## config.mk

```make
export PLATFORM = asap7
export DESIGN_NAME = ms_read_slave
export DESIGN_NICKNAME = d
export VERILOG_FILES = /design/src/rtl/ms_pkg.sv /design/src/rtl/ms_rsp_fifo.sv /design/src/rtl/ms_read_slave.sv
export SDC_FILE = /design/constraint.sdc
export NUM_CORES = 1
export LEC_CHECK = 0
export CAP_MARGIN = 40
export CORE_MARGIN = 1.2
export CORE_UTILIZATION = 40
export CORNER = BC
export DETAILED_ROUTE_END_ITERATION = 12
export DONT_BUFFER_PORTS = 1
export SETUP_SLACK_MARGIN = 50.0
export SYNTH_ARGS = -nofsm -noshare
export SYNTH_HDL_FRONTEND = slang
export SYNTH_SLANG_ARGS = --single-unit
export TNS_END_PERCENT = 5
```

## constraint.sdc

```tcl
# times in ps, capacitances in fF
create_clock -name clk -period 150 [get_ports clk]
set_input_delay 7.5 -clock clk [delete_from_list [all_inputs] [get_ports clk]]
set_output_delay 7.5 -clock clk [all_outputs]
set_load 10 [all_outputs]
```

## src/rtl/ms_pkg.sv

```systemverilog
// Shared master/slave bus package: default widths and common bus typedefs.
package ms_pkg;

  localparam int MS_ADDR_W = 2;
  localparam int MS_DATA_W = 8;

  typedef logic [MS_ADDR_W-1:0] addr_t;
  typedef logic [MS_DATA_W-1:0] data_t;

endpackage : ms_pkg

```

## src/rtl/ms_rsp_fifo.sv

```systemverilog
// Synchronous response FIFO; push is ignored when full, pop is ignored when empty.
module ms_rsp_fifo
  import ms_pkg::*;
#(
  parameter int DATA_W = MS_DATA_W,
  parameter int DEPTH  = 4
) (
  input  logic                       clk,
  input  logic                       rstn,
  input  logic                       push,
  input  logic                       pop,
  input  logic [DATA_W-1:0]          din,
  output logic [DATA_W-1:0]          dout,
  output logic [$clog2(DEPTH):0]     count,
  output logic                       full,
  output logic                       empty
);

  localparam int PTR_W = $clog2(DEPTH);
  localparam int CNT_W = PTR_W + 1;

  logic [DATA_W-1:0] mem_q [DEPTH];
  logic [PTR_W-1:0]  wptr_q, rptr_q;
  logic [CNT_W-1:0]  cnt_q, cnt_d;
  logic              do_push, do_pop;

  assign full    = (cnt_q == CNT_W'(DEPTH));
  assign empty   = (cnt_q == '0);
  assign do_push = push && !full;
  assign do_pop  = pop && !empty;
  assign count   = cnt_q;
  assign dout    = mem_q[rptr_q];

  always_comb begin
    cnt_d = cnt_q;
    if (do_push && !do_pop)      cnt_d = cnt_q + CNT_W'(1);
    else if (do_pop && !do_push) cnt_d = cnt_q - CNT_W'(1);
  end

  // Pointers wrap naturally because DEPTH is a power of two.
  always_ff @(posedge clk) begin
    if (!rstn) begin
      wptr_q <= '0;
      rptr_q <= '0;
      cnt_q  <= '0;
    end else begin
      cnt_q <= cnt_d;
      if (do_push) wptr_q <= wptr_q + PTR_W'(1);
      if (do_pop)  rptr_q <= rptr_q + PTR_W'(1);
    end
  end

  always_ff @(posedge clk) begin
    if (do_push) mem_q[wptr_q] <= din;
  end

endmodule : ms_rsp_fifo

```

## src/rtl/ms_read_slave.sv

```systemverilog
// Read-direction bus slave: local register file, pipelined read requests, FIFO'd responses.
// Optional MS_READ_STATS_EN adds a saturating 16-bit accepted-request counter (rd_count).
module ms_read_slave
  import ms_pkg::*;
#(
  parameter int ADDR_W = MS_ADDR_W,
  parameter int DATA_W = MS_DATA_W,
  parameter int DEPTH  = 4
) (
  input  logic              clk,
  input  logic              rstn,
  input  logic [ADDR_W-1:0] addr,
  input  logic              req,
  output logic              sready,
  output logic [DATA_W-1:0] rdata,
  output logic              rvalid,
  input  logic              rready,
  input  logic              wr_en,
  input  logic [ADDR_W-1:0] wr_addr,
  input  logic [DATA_W-1:0] wr_data
`ifdef MS_READ_STATS_EN
  ,
  output logic [15:0]       rd_count
`endif
);

  localparam int NREG  = 2**ADDR_W;
  localparam int CNT_W = $clog2(DEPTH) + 1;

  logic [DATA_W-1:0] regfile_q [NREG];
  logic [DATA_W-1:0] fifo_dout;
  logic [CNT_W-1:0]  fifo_count;
  logic              fifo_full, fifo_empty;
  logic              accept, consume;

  // Readiness comes from the registered count only, so a same-cycle pop never frees a slot.
  assign sready  = (fifo_count < CNT_W'(DEPTH));
  assign accept  = req && !fifo_full;
  assign rvalid  = !fifo_empty;
  assign consume = rvalid && rready;
  assign rdata   = fifo_empty ? '0 : fifo_dout;

  // The push samples regfile_q before this edge's local write lands, giving old-value reads.
  always_ff @(posedge clk) begin
    if (!rstn) begin
      for (int i = 0; i < NREG; i++) regfile_q[i] <= '0;
    end else if (wr_en) begin
      regfile_q[wr_addr] <= wr_data;
    end
  end

  ms_rsp_fifo #(
    .DATA_W (DATA_W),
    .DEPTH  (DEPTH)
  ) u_fifo (
    .clk   (clk),
    .rstn  (rstn),
    .push  (accept),
    .pop   (consume),
    .din   (regfile_q[addr]),
    .dout  (fifo_dout),
    .count (fifo_count),
    .full  (fifo_full),
    .empty (fifo_empty)
  );

`ifdef MS_READ_STATS_EN
  logic [15:0] rd_count_q;

  always_ff @(posedge clk) begin
    if (!rstn) begin
      rd_count_q <= '0;
    end else if (accept && (rd_count_q != 16'hFFFF)) begin
      rd_count_q <= rd_count_q + 16'd1;
    end
  end

  assign rd_count = rd_count_q;
`endif

endmodule : ms_read_slave
```

## asap7_excerpts/config.mk

```make
# Some lines of asap7/config.mk
# A value set with ?= is a default, which the design's own settings replace.
export DONT_USE_CELLS          = *x1p*_ASAP7* *xp*_ASAP7*
export DONT_USE_CELLS          += SDF* ICG*
export IO_PLACER_H             ?= M4
export IO_PLACER_V             ?= M5
export PLACE_DENSITY ?= 0.60
export MIN_ROUTING_LAYER       ?= M2
export MIN_CLK_ROUTING_LAYER   ?= M4
export MAX_ROUTING_LAYER       ?= M7
```

## asap7_excerpts/tech.lef

```lef
# Some lines of asap7/lef/asap7_tech_1x_201209.lef
LAYER M2
  TYPE ROUTING ;
  DIRECTION HORIZONTAL ;
  WIDTH 0.018 ;
  PITCH 0.045 0.036 ;
END M2
LAYER M3
  TYPE ROUTING ;
  DIRECTION VERTICAL ;
  PITCH 0.036 ;
  WIDTH 0.018 ;
END M3
LAYER M4
  TYPE ROUTING ;
  DIRECTION HORIZONTAL ;
  PITCH 0.048 ;
  WIDTH 0.024 ;
END M4
LAYER M5
  TYPE ROUTING ;
  DIRECTION VERTICAL ;
  PITCH 0.048 ;
  WIDTH 0.024 ;
END M5
LAYER M6
  TYPE ROUTING ;
  DIRECTION HORIZONTAL ;
  PITCH 0.064 ;
  WIDTH 0.032 ;
END M6
LAYER M7
  TYPE ROUTING ;
  DIRECTION VERTICAL ;
  PITCH 0.064 ;
  WIDTH 0.032 ;
  TYPE ROUTING ;
  DIRECTION VERTICAL ;
END M7
# Some lines of asap7/lef/asap7sc7p5t_28_R_1x_220121a.lef
SITE asap7sc7p5t
  CLASS CORE ;
  SIZE 0.054 BY 0.270 ;
END asap7sc7p5t
```

## asap7_excerpts/setRC.tcl

```tcl
# Some lines of asap7/setRC.tcl
# kohm/um and fF/um, for estimates until the routed wires are extracted.
set_layer_rc -layer M2 -resistance 4.62311E-02 -capacitance 1.84542E-01
set_layer_rc -layer M3 -resistance 3.63251E-02 -capacitance 1.53955E-01
set_layer_rc -layer M4 -resistance 2.03083E-02 -capacitance 1.89434E-01
set_layer_rc -layer M5 -resistance 1.93005E-02 -capacitance 1.71593E-01
set_layer_rc -layer M6 -resistance 1.18619E-02 -capacitance 1.76146E-01
set_layer_rc -layer M7 -resistance 1.25311E-02 -capacitance 1.47030E-01
set_wire_rc -signal -resistance 3.23151E-02 -capacitance 1.73323E-01
set_wire_rc -clock -resistance 5.13971E-02 -capacitance 1.44549E-01
```

## asap7_excerpts/cells.lib

```liberty
/* Excerpt of the cell library that the flow read, with its values unchanged. Cells: for some kinds
   of gate, the type with the most instances after synthesis (run 1). It also covers part of the
   worst setup path after synthesis (run 1). Some of that path's arcs have their delay table, with
   only the index points near the path's slews and loads. Further tables are examples, with their
   first few index points only. Units and nominal conditions, the same in each file, are given once.
   Everything else is left out. */
/* asap7/lib/NLDM/asap7sc7p5t_AO_RVT_FF_nldm_211120.lib.gz */
library (asap7sc7p5t_AO_RVT_FF_nldm_211120) {
  delay_model : table_lookup;
  capacitive_load_unit (1,ff);
  leakage_power_unit : "1pW";
  time_unit : "1ps";
  voltage_unit : "1V";
  nom_temperature : 0;
  nom_voltage : 0.77;
  operating_conditions (PVT_0P77V_0C) {
    process : 1;
    temperature : 0;
    voltage : 0.77;
  }
  cell (AO21x1_ASAP7_75t_R) {
    area : 0.08748;
    leakage_power () {
      value : 82.0151;
    }
    pin (Y) {
      direction : output;
      function : "(A1 * A2) + (B)";
    }
    pin (A1) {
      direction : input;
      capacitance : 0.620008;
    }
    pin (A2) {
      direction : input;
      capacitance : 0.634173;
    }
    pin (B) {
      direction : input;
      capacitance : 0.634463;
    }
  }
}
/* asap7/lib/NLDM/asap7sc7p5t_INVBUF_RVT_FF_nldm_220122.lib.gz */
library (asap7sc7p5t_INVBUF_RVT_FF_nldm_211120) {
  lu_table_template (delay_template_7x7_x1) {
    variable_1 : input_net_transition;
    variable_2 : total_output_net_capacitance;
  }
  cell (BUFx3_ASAP7_75t_R) {
    area : 0.08748;
    pin (Y) {
      direction : output;
      function : "A";
      timing () {
        related_pin : "A";
        timing_sense : positive_unate;
        timing_type : combinational;
        cell_fall (delay_template_7x7_x1) {
          index_1 ("40, 80");
          index_2 ("2.88, 5.76, 11.52");
          values ( \
            "23.1935, 26.0286, 30.9357", \
            "29.7985, 32.795, 37.8172" \
          );
        }
      }
    }
    pin (A) {
      direction : input;
      capacitance : 0.693513;
    }
  }
  cell (INVx1_ASAP7_75t_R) {
    area : 0.04374;
    leakage_power () {
      value : 32.6162;
    }
    pin (Y) {
      direction : output;
      function : "!A";
    }
    pin (A) {
      direction : input;
      capacitance : 0.683716;
    }
  }
}
/* asap7/lib/NLDM/asap7sc7p5t_SIMPLE_RVT_FF_nldm_211120.lib.gz */
library (asap7sc7p5t_SIMPLE_RVT_FF_nldm_250407) {
  lu_table_template (delay_template_7x7) {
    variable_1 : input_net_transition;
    variable_2 : total_output_net_capacitance;
  }
  cell (AND2x2_ASAP7_75t_R) {
    area : 0.08748;
    pin (Y) {
      direction : output;
      function : "(A * B)";
      timing () {
        related_pin : "B";
        timing_sense : positive_unate;
        timing_type : combinational;
        cell_rise (delay_template_7x7) {
          index_1 ("5, 10");
          index_2 ("1.44, 2.88");
          values ( \
            "14.5526, 17.064", \
            "16.0074, 18.5079" \
          );
        }
      }
    }
    pin (A) {
      direction : input;
      capacitance : 0.565527;
    }
    pin (B) {
      direction : input;
      capacitance : 0.577011;
    }
  }
  cell (AND3x4_ASAP7_75t_R) {
    area : 0.20412;
    pin (Y) {
      direction : output;
      function : "(A * B * C)";
      timing () {
        related_pin : "A";
        timing_sense : positive_unate;
        timing_type : combinational;
        cell_fall (delay_template_7x7) {
          index_1 ("10, 20");
          index_2 ("2.88, 5.76");
          values ( \
            "18.6699, 21.1227", \
            "21.9966, 24.4454" \
          );
        }
      }
    }
    pin (A) {
      direction : input;
      capacitance : 1.08526;
    }
    pin (B) {
      direction : input;
      capacitance : 1.04071;
    }
    pin (C) {
      direction : input;
      capacitance : 1.07619;
    }
  }
  cell (NAND2x1_ASAP7_75t_R) {
    area : 0.08748;
    cell_leakage_power : 73.0228;
    leakage_power () {
      value : 73.0228;
    }
    pin (Y) {
      direction : output;
      function : "(!A) + (!B)";
    }
    pin (A) {
      direction : input;
      capacitance : 1.07898;
    }
    pin (B) {
      direction : input;
      capacitance : 1.08055;
    }
  }
  cell (OR3x2_ASAP7_75t_R) {
    area : 0.10206;
    pin (Y) {
      direction : output;
      function : "(A) + (B) + (C)";
      timing () {
        related_pin : "C";
        timing_sense : positive_unate;
        timing_type : combinational;
        cell_fall (delay_template_7x7) {
          index_1 ("10, 20, 40");
          index_2 ("1.44, 2.88");
          values ( \
            "25.3237, 28.2422", \
            "27.023, 29.9376", \
            "29.9781, 32.9546" \
          );
        }
      }
    }
    pin (A) {
      direction : input;
      capacitance : 0.654571;
    }
    pin (B) {
      direction : input;
      capacitance : 0.613134;
    }
    pin (C) {
      direction : input;
      capacitance : 0.643408;
    }
  }
  cell (XOR2x2_ASAP7_75t_R) {
    area : 0.16038;
    pin (Y) {
      direction : output;
      function : "(A * !B) + (!A * B)";
      timing () {
        related_pin : "B";
        timing_sense : non_unate;
        timing_type : combinational;
        cell_rise (delay_template_7x7) {
          index_1 ("10, 20");
          index_2 ("1.44, 2.88, 5.76");
          values ( \
            "25.3921, 28.0178, 32.4869", \
            "28.3523, 30.9757, 35.4471" \
          );
        }
      }
    }
    pin (A) {
      direction : input;
      capacitance : 0.995826;
    }
    pin (B) {
      direction : input;
      capacitance : 1.08174;
    }
  }
}
/* asap7/lib/NLDM/asap7sc7p5t_SEQ_RVT_FF_nldm_220123.lib */
library (asap7sc7p5t_SEQ_RVT_FF_nldm_220123) {
  lu_table_template (delay_template_7x7) {
    variable_1 : input_net_transition;
    variable_2 : total_output_net_capacitance;
  }
  power_lut_template (passive_power_template_7x1) {
    variable_1 : input_transition_time;
  }
  cell (DFFHQNx1_ASAP7_75t_R) {
    area : 0.2916;
    leakage_power () {
      value : 150.698;
    }
    pin (QN) {
      direction : output;
      function : "IQN";
      timing () {
        related_pin : "CLK";
        timing_sense : non_unate;
        timing_type : rising_edge;
        cell_fall (delay_template_7x7) {
          index_1 ("5, 10, 20");
          index_2 ("2.88, 5.76, 11.52");
          values ( \
            "41.5655, 50.4255, 65.2031", \
            "43.095, 51.954, 66.7169", \
            "45.8049, 54.6668, 69.46" \
          );
        }
      }
    }
    pin (CLK) {
      direction : input;
      capacitance : 0.52201;
      internal_power () {
        when : "(!D * !QN)";
        fall_power (passive_power_template_7x1) {
          index_1 ("5, 10, 20");
          values ( \
            "0.729938, 0.724046, 0.718802" \
          );
        }
      }
    }
    pin (D) {
      direction : input;
      capacitance : 0.62135;
    }
    ff (IQN,IQNN) {
      clocked_on : "CLK";
      next_state : "!D";
    }
  }
}
```

### After elaboration in Yosys (flattened, before gate mapping)

Memories as Yosys holds them, arrays and structs flattened. A register that Yosys moved wholly into a read port is not among the register bits.
Index checks and enable logic that the tools add are counted.

* logic and storage cells: 38
* memories kept: 2
* bits in latches: 0
* output and inout port bits: 10
* bits in writable memories: 64
* memory bits (read-only): 0
* register bits: 7

* add/sub/neg operators: 4
* bitwise logic cells: 0
* reductions and logical operators: 13
* multiply operators: 0
* div/mod/pow operators: 0
* magnitude comparators: 1
* shift operators: 0
* mux-type cells: 14
* equal/unequal tests: 1

Memories
* regfile_q: words 4, bits a word 8, read ports 1, clocked after Yosys merged registers in 0, wr ports 4, RTL line ms_read_slave.sv:30 `logic [DATA_W-1:0] regfile_q [NREG];`
* u_fifo.mem_q: words 4, bits a word 8, read ports 1, clocked after Yosys merged registers in 1, wr ports 1, RTL line ms_rsp_fifo.sv:22 `logic [DATA_W-1:0] mem_q [DEPTH];`

Operators with widths (count)
* 8-bit 2-to-1 mux: 2
* 8-bit OR reduction: 1
* 1-bit 2-to-1 mux: 7
* 1-bit logical AND: 6
* 2-bit 2-to-1 mux: 3
* 3-bit 2-to-1 mux: 2
* 2-bit by 1-bit adder with 2-bit output (second input constant): 2
* 1-bit zero test: 4
* 3-bit by 1-bit adder with 3-bit output (second input constant): 1
* 3-bit == test (second input constant): 1
* 3-bit zero test: 1
* 3-bit less-than comparator (second input constant): 1
* 3-bit by 1-bit subtractor with 3-bit output (second input constant): 1
* 2-bit nonzero test: 1

### Depth between registers and ports, before layout

Gate-level depths: netlist (run 1).

* word-level depth: 8
* mapped depth: 7
* mapped depth without buffers: 5

### Hierarchy

Synthesis (run 1) repeated with hierarchy kept, for this count alone.

* cells, all modules: 456
* area, all modules: 55.229 um2

By module, submodules not included
* ms_rsp_fifo: times used 1, seq. area each 11.956 um2, cells each 228, area each 29.058 um2
* ms_read_slave: times used 1, seq. area each 9.331 um2, cells each 228, area each 26.171 um2

### Worst setup path after synthesis (run 1)

No wires, ideal clock.

* kind: flip-flop to flip-flop
* start: reg u_fifo.cnt_q[2], in the netlist u_fifo.count[2]
* end: reg with a tool-made name
* period minus slack after synthesis: 196.1 ps
* setup slack: -46.1 ps
* cell stages (with the launch flop): 6
* library setup time: 15.2 ps
* arrival time: 180.9 ps
* cells stage by stage: DFFHQNx1 -> BUFx3 -> AND3x4 -> OR3x2 -> XOR2x2 -> AND2x2

RTL lines
* start: declaration: RTL line ms_rsp_fifo.sv:24 `logic [CNT_W-1:0] cnt_q, cnt_d;`
* start signal: assignment: RTL line ms_rsp_fifo.sv:47 `cnt_q <= cnt_d;`

### The excerpt's cells in the synthesized netlist (run 1)

Cells by type
* DFFHQNx1: count 73, area of all instances 21.287 um2
* INVx1: count 65, area of all instances 2.843 um2
* AO21x1: count 57, area of all instances 4.986 um2
* NAND2x1: count 45, area of all instances 3.937 um2
* AND2x2: count 3, area of all instances 0.262 um2
* BUFx3: count 3, area of all instances 0.262 um2
* AND3x4: count 1, area of all instances 0.204 um2
* XOR2x2: count 1, area of all instances 0.160 um2
* OR3x2: count 1, area of all instances 0.102 um2
* types not in the excerpt (23): count 159, area of all instances 16.825 um2
* all cells: count 408, area of all instances 50.870 um2

### Slew, load and delay along the worst setup path after synthesis (run 1)

No wires, ideal clock.

* kind: flip-flop to flip-flop
* launch clock arrival: 0.0 ps

Arc by arc
* DFFHQNx1: timing arc CLK -> QN, transitions rise -> fall, input transition 0.0 ps, fanout 2, output load 10.69 fF, arc delay 61.6 ps
* BUFx3: timing arc A -> Y, transitions fall -> fall, input transition 60.9 ps, fanout 9, output load 7.23 fF, arc delay 30.8 ps
* AND3x4: timing arc A -> Y, transitions fall -> fall, input transition 16.7 ps, fanout 3, output load 4.31 fF, arc delay 22.1 ps
* OR3x2: timing arc C -> Y, transitions fall -> fall, input transition 11.1 ps, fanout 3, output load 2.28 fF, arc delay 27.2 ps
* XOR2x2: timing arc B -> Y, transitions fall -> rise, input transition 12.3 ps, fanout 1, output load 0.58 fF, arc delay 24.5 ps
* AND2x2: timing arc B -> Y, transitions rise -> rise, input transition 6.5 ps, fanout 2, output load 1.24 fF, arc delay 14.6 ps

* arrival time: 180.9 ps
* required time: 134.8 ps
* setup slack: -46.1 ps

==> metrics.yaml, run 1 <==
drc: 0
cts_tree: "built"
antennaDiodeCount: 0
port_buffers: 0
ys_types: 32
synth_cells: 408
syn_nets: 425
dp_slack_ps: -6.21
drt-total-wl_um: 945
power_uw: 2140
clk_latency_ps: 48
ios: 27
finalNonFillerCells: 545
path_cells: "BUFx6f -> NAND2x1 -> OA211x2 -> OA21x2"
syn_to_final_growth_pct: 13.8
gp_congestion: 0.525
avgViaCountPerCell: 6.39
synth_compound_area_frac: 0.281
synth_xor_xnor_area_share: 0.0129
core_sq_um: 124
cts_buffers: 9
finalHoldViolCount: 0
finalSetupViolations: 25
vias: 3485
synth_comb_area_leader: "compound AO/OA/AOI/OAI gates"
yosysSeqAreaShare: 0.418
root_buffer: "BUFx4"
fin_ws_ps: -41.9
period_share: 1.28
p_per_area_nw_per_um2: 37000
crit_family: "compound AO/OA/AOI/OAI gates"
yosysWarnings: 1
hp-class: "in -> reg"
max-cap-violations: 0
drt_first_pass_iters: 4
placed_cells: 482
rsz0062_at_grt: "true"
netlist_area_sq_um: 50.9
critical_path_required_ps: 143
max_freq_ghz: 5.21
fp-row-count: 41
maxSlewHeadroom: 0.818
detail-route-antenna-nets: 0
worst_slew_pin_slew_ps: 58.2
critPathSlowestCell: "DFFHQNx1"
die_h_um: 13.7
layout_commonest_cell: "DFFHQNx1"
critical_path_buf_inv_count: 1
peakVddDrop_mv: 16.6
violations: "negative setup slack"
status: "finished, violations left"
p_leak_uw: 0.0364
clk_pin_slew_ps: 19
grt_pass1_wl_mm: 1.51
grt-ovfl-total: 0
worstSetupPathType: "reg -> out"
avgSynthCellArea_sq_um: 0.125
grt_max_degree: 38
max_stage_delay_ps: 46
end_kind: "primary output"
crit_arrival_ps: 184
clkSinkCount: 73
drive_gt1_frac: 0.359
finClkSkew_ps: 3.83
initial_core_util: 0.409
fp.dieW_um: 13.7
final_cell_mix: "DFFHQNx1 (71), INVx1 (65), AO21x1 (57)"
r2r_slack_ps: -2
gr-usage-all-layers: 0.0638
ys_seq_elements: 73
dieArea_sq_um: 187
ys.flop_type: "DFFHQNx1"
drtIter0Drc: 68
dp_hpwl_um: 623
multiInputGateArea_sq_um: 24.5
nets: 476
crit_fanout: 18
fill_cells: 654
wl_per_cell_um: 1.73
synthAdderAreaFrac: 0
synth-simple-area-share: 0.186
cts_max_level: 3
postSynth.asyncResetShare: 0
clockBufferDepth: 2
grt_pass1_vias: 3186
drv_slew: 0
critPathLaunchType: "register"
seq_area_sq_um: 21.3
period_minus_slack_ps: 192
==> logic make-up after synthesis <==
logic type	after synthesis
AO/OA/AOI/OAI	139
AND/OR/NAND/NOR	104
buffers and inverters	88
flip-flops	73
XOR/XNOR	4
==> state kept, by name, indices dropped and copies added, names as in the netlist, named ones only <==
register	count
regfile_q	32
u_fifo.mem_q	32
u_fifo.count	3
u_fifo.rptr_q	2
u_fifo.wptr_q	2
==> worst reg2reg max path, stage by stage, from the launching register on <==
cell	delay (ps)
DFFHQNx2	51
AND2x4	20
AO211x2	36
NAND2x1	22
OA21x2	17
==> cell usage after synthesis, types with 3 or more instances <==
| master | number | area share |
|---|---|---|
| BUFx2 | 10 | 0.014 |
| OA211x2 | 26 | 0.060 |
| OA21x2 | 43 | 0.086 |
| DFFHQNx1 | 73 | 0.42 |
| OR3x1 | 8 | 0.014 |
| INVx1 | 65 | 0.056 |
| NAND2x1 | 45 | 0.077 |
| BUFx6f | 5 | 0.014 |
| AO22x1 | 8 | 0.021 |
| AND2x2 | 3 | 0.0052 |
| NOR2x1 | 8 | 0.014 |
| AO21x1 | 57 | 0.098 |
| AND3x1 | 28 | 0.048 |
| AND4x1 | 4 | 0.0080 |
| BUFx3 | 3 | 0.0052 |
==> worst paths after layout <==
path                                         start                  to  depth (start not counted)
worst max-delay path                      register            rdata[7]                          4
worst min-delay path                           req  u_fifo.mem_q[1][6]                          3
worst max register to register     u_fifo.count[1]  u_fifo.mem_q[3][6]                          4
worst min register to register  u_fifo.mem_q[3][0]  u_fifo.mem_q[3][0]                          2
==> power breakdown <==
part / total [uW] / switching (uW) / leakage, uW / internal [uW]
Combinational: 606 / 267 / 0.0236 / 340
Sequential: 1050 / 84.8 / 0.0116 / 964
Clock: 489 / 269 / 0.00123 / 220
==> per-layer routing <==
metal	routed length, um	vias to the layer above	GRT usage	part of all wire
M5	18	0	0.0159	0.019
M1	-	1461	-	-
M6	0	0	0	0
M3	455	143	0.128	0.48
M4	63	19	0.0210	0.067
M2	407	1862	0.147	0.43
M7	0	-	0	0
==> final cells by class <==
type                       instances  area share
sequential                        73       0.368
clock inverter                     4     0.00554
timing repair buffer              60      0.0869
tap                               82      0.0413
inverter                          68      0.0527
clock buffer                      11      0.0219
multi-input combinational        247       0.423
==> stage by stage <==
stage               setup TNS (ps)  hold WS, ps  instance area [sq um]   util
floorplan                     -847         10.1                   50.9      -
global placement             -97.2         10.7                   52.3  0.421
detailed placement            -106         10.6                   52.3  0.421
CTS                           -357         1.33                   57.5  0.462
global route                  -529         1.77                   57.9  0.465
finish                        -356         2.58                   57.9  0.465
==> repair_timing <==
action                                  in CTS  in global routing
endpoints found under the setup margin      51                 70
hold buffers                                46                  2
setup buffers                                0                  0
endpoints found under the hold margin       73                  6
resized for setup                            4                  5
pin swaps                                   15                 12
Note: power is estimated with default switching activity, not from simulation.
==> run 2, diff against run 1 <==
REMOVE_ABC_BUFFERS = 1   (was default)
==> metrics.yaml, run 2 (same netlist as run 1, synthesis figures left out) <==
r2r-start: "u_fifo.wptr_q[1]"
design_area_sq_um: 58.4
die_h_um: 13.7
gr-usage-all-layers: 0.0622
grt-ovfl-total: 0
nets: 477
port_buffers: 0
max_stage_delay_ps: 43
clk_pin_slew_ps: 17
wl_m3_um: 428
initial_core_util: 0.409
finalSetupViolations: 15
worstSetupPathType: "reg -> out"
path_cells: "BUFx3 -> NAND2x1 -> OA211x2 -> OA21x2"
fp-row-count: 41
finalNonFillerCells: 547
dp_hpwl_um: 605
hold_path_startpoint: "addr[1]"
dpl_cell_area_sq_um: 52.6
syn_to_final_growth_pct: 14.7
clkSinkCount: 73
placed_cells: 484
rsz0062_at_grt: "true"
final_cell_mix: "DFFHQNx1 (71), INVx1 (65), AO21x1 (57)"
r2r-end: "u_fifo.mem_q[3][0]"
finalHoldViolCount: 0
crit_fanout: 12
drive_gt1_frac: 0.366
maxSlewHeadroom: 0.757
postCtsSetupBuffers: 0
fin_ws_ps: -38.2
dp_slack_ps: -7.84
violations: "negative setup slack"
p_leak_uw: 0.0373
wl_per_cell_um: 1.68
period_minus_slack_ps: 188
fill_cells: 622
drv_slew: 0
worstRegToRegCells: 6
end_kind: "primary output"
grt_pass1_wl_mm: 1.47
grt_max_degree: 38
drtIter0Drc: 105
grt_pass1_vias: 3176
avgViaCountPerCell: 6.37
critical_path_required_ps: 143
whs_endpoint: "u_fifo.mem_q[1][7]"
wl_m4_um: 70
drt-total-wl_um: 918
ios: 27
p_per_area_nw_per_um2: 38200
hold_depth: 3
cts_max_level: 3
clockBufferDepth: 2
wl_m2_um: 401
period_share: 1.25
cts_buffers: 9
vias: 3482
critPathLaunchType: "register"
tns_ps: -313
detail-route-antenna-nets: 0
peakVddDrop_mv: 16.0
max-cap-violations: 0
crit_arrival_ps: 181
worst_hold_slack_ps: 0.512
cts_tree: "built"
antennaDiodeCount: 0
critPathSlowestCell: "DFFHQNx1"
dieArea_sq_um: 187
finClkSkew_ps: 2.31
fp.dieW_um: 13.7
hp-class: "in -> reg"
r2r_slack_ps: -1
layout_commonest_cell: "DFFHQNx1"
clk_latency_ps: 46
drt_first_pass_iters: 4
max_freq_ghz: 5.31
core_sq_um: 124
status: "finished, violations left"
root_buffer: "BUFx4"
worst_slew_pin_slew_ps: 77.9
drc: 0
gp_congestion: 0.535
## run 2: cell types whose count changed in the layout (fill, tap and decap cells not counted), moves of 2 or more
cell / previous run / this run
INVx3: 3 / 0
BUFx12f: 2 / 0
BUFx2: 47 / 49
BUFx3: 9 / 11
BUFx6f: 2 / 4
NAND2x1: 44 / 42
NAND2x2: 3 / 5
## run 2: routing by layer
| metal | share of wire | vias up | track usage |
|---|---|---|---|
| M1 | - | 1465 | - |
| M2 | 0.44 | 1876 | 0.140 |
| M3 | 0.47 | 127 | 0.124 |
| M4 | 0.076 | 14 | 0.0256 |
| M5 | 0.020 | 0 | 0.0150 |
| M6 | 0 | 0 | 0 |
| M7 | 0 | - | 0 |
## run 2: worst max-delay path, delay by kind of cell, from the launching register on
family                 cells  cell delay (ps)
AOI/OAI and AO/OA          2               55
DFF                        1               43
buffers and inverters      1               25
and+or+nand+nor            1                7
## run 2: worst max-delay path by stage
stage                        to  slack [ps]  cells after the start
3_5_place_dp           register          -8                      4
2_1_floorplan          register         -47                      4
5_1_grt                rdata[4]         -44                      4
3_3_place_gp   u_fifo.rptr_q[1]          -6                      4
6_report               rdata[3]         -38                      4
4_1_cts                rdata[3]         -39                      4
## run 2: layout make-up
cell class	count	area, sq um	area share
Multi-Input combinational cell	247	24.7	0.423
Sequential cell	73	21.3	0.365
Timing Repair Buffer	61	4.90	0.0839
Inverter	68	3.05	0.0522
Tap cell	82	2.39	0.0410
Clock buffer	16	2.04	0.0350
## run 2: what timing repair did
item,in CTS,in global routing
hold buffers,43,4
hold endpoints to repair,73,6
endpoints found under the setup margin,51,78
gates resized for setup,6,3
pin swaps,32,12
## run 2: power breakdown
part           switching (uW)  leakage, uW  internal [uW]
clock                     249      0.00167            333
sequential               87.2       0.0116            965
combinational             263       0.0240            332
## run 2: metrics by stage
stage	power (uW)	util
floorplan	1580	-
global placement	1620	0.423
detailed placement	1630	0.423
CTS	2230	0.467
global route	2290	0.469
finish	2230	0.469
==> run 3, diff against run 2 <==
CTS_BUF_LIST = BUFx4_ASAP7_75t_R BUFx8_ASAP7_75t_R BUFx16f_ASAP7_75t_R   (was default)
==> metrics.yaml, run 3 (same netlist as run 1, synthesis figures left out) <==
wl_m3_um: 447
end_kind: "primary output"
final_core_util: 0.470
drt_first_pass_iters: 4
drc: 0
p_int_uw: 1610
cts_tree: "built"
r2r_slack_ps: -0.7
peakVddDrop_mv: 15.2
clkSinkCount: 73
p_per_area_nw_per_um2: 37800
rsz0062_at_grt: "true"
wl_m2_um: 406
wl_per_cell_um: 1.72
worstSetupPathType: "reg -> out"
clk_pin_slew_ps: 18
crit_fanout: 12
critical_path_required_ps: 143
fp.dieW_um: 13.7
grt_pass1_wl_mm: 1.48
grt_pass1_vias: 3196
worst_hold_slack_ps: 1.86
gr-usage-all-layers: 0.0632
layout_commonest_cell: "DFFHQNx1"
vias: 3524
critPathLaunchType: "register"
initial_core_util: 0.409
die_h_um: 13.7
detail-route-antenna-nets: 0
port_buffers: 0
finalSetupViolations: 13
avgViaCountPerCell: 6.42
max_freq_ghz: 5.31
grt-ovfl-total: 0
clk_latency_ps: 47
root_buffer: "BUFx4"
max-cap-violations: 0
core_sq_um: 124
cts_buffers: 9
clock_power_share: 0.253
maxSlewHeadroom: 0.774
netSwitchingFraction: 0.272
p_leak_uw: 0.0373
violations: "negative setup slack"
pwr-share-comb: 0.271
antennaDiodeCount: 0
finClkSkew_ps: 2.57
grt_max_degree: 38
fp-row-count: 41
fill_cells: 628
syn_to_final_growth_pct: 14.8
nets: 479
period_share: 1.26
seq_power_share: 0.476
period_minus_slack_ps: 188
wl_m4_um: 71
drv_slew: 0
drtIter0Drc: 100
gp_congestion: 0.535
multiInputGateArea_sq_um: 24.7
final_cell_mix: "DFFHQNx1 (71), INVx1 (65), AO21x1 (57)"
crit_arrival_ps: 181
cts_max_level: 3
p_sw_uw: 601
status: "finished, violations left"
seq_area_sq_um: 21.3
dp_hpwl_um: 605
ios: 27
fin_ws_ps: -38.4
worst_slew_pin_slew_ps: 72.3
clockBufferDepth: 2
dieArea_sq_um: 187
finalHoldViolCount: 0
drive_gt1_frac: 0.368
hp-class: "in -> reg"
drt-total-wl_um: 945
[run 3: power groups by stage]
stage          Clock [uW]  Combinational, uW  Sequential (uW)
3_5_place_dp            0                553             1070
5_1_grt               589                628             1060
3_3_place_gp            0                550             1070
2_1_floorplan           0                498             1080
6_report              560                599             1050
4_1_cts               566                594             1050
[run 3: layout make-up]
cell class,count,area share
tap,82,0.0409
clock inverter,1,0.000998
clock buffer,15,0.0324
timing repair buffer,63,0.0863
inverter,68,0.0522
sequential,73,0.365
multi-input combinational,247,0.422
[run 3: path summary, 6_finish.rpt]
check / from / endpoint / cells after the start
max: register / rdata[3] / 4
min: addr[1] / u_fifo.mem_q[1][2] / 4
max reg2reg: u_fifo.count[0] / register / 4
min reg2reg: u_fifo.mem_q[3][4] / u_fifo.mem_q[3][4] / 2
[run 3: timing repair]
action	4_1_cts	5_1_grt
setup endpoints to repair	51	74
gates resized for setup	6	3
hold buffers	44	5
endpoints found under the hold margin	73	19
setup buffers	0	0
pin swaps	28	16
[run 3: per-stage QoR]
stage	worst slack [ps]	total power (uW)	area, sq um	setup TNS (ps)	cells
global placement	-6.01	1620	52.6	-54.4	484
finish	-38.4	2210	58.4	-315	549
global route	-45.1	2280	58.4	-462	549
CTS	-38.7	2210	58.0	-323	544
floorplan	-47.5	1580	48.8	-1387	388
detailed placement	-7.84	1630	52.6	-76.1	484
[run 3: metal layers]
metal | vias to the layer above | track usage | share of wire
M1 | 1469 | - | -
M2 | 1905 | 0.141 | 0.43
M3 | 132 | 0.126 | 0.47
M4 | 18 | 0.0249 | 0.075
M5 | 0 | 0.0177 | 0.020
M6 | 0 | 0 | 0
M7 | - | 0 | 0
[run 3: critical path: stages, from the launching register on]
cell	delay (ps)
DFFHQNx1	43
BUFx3	25
NAND2x1	7
OA211x2	26
OA21x2	30
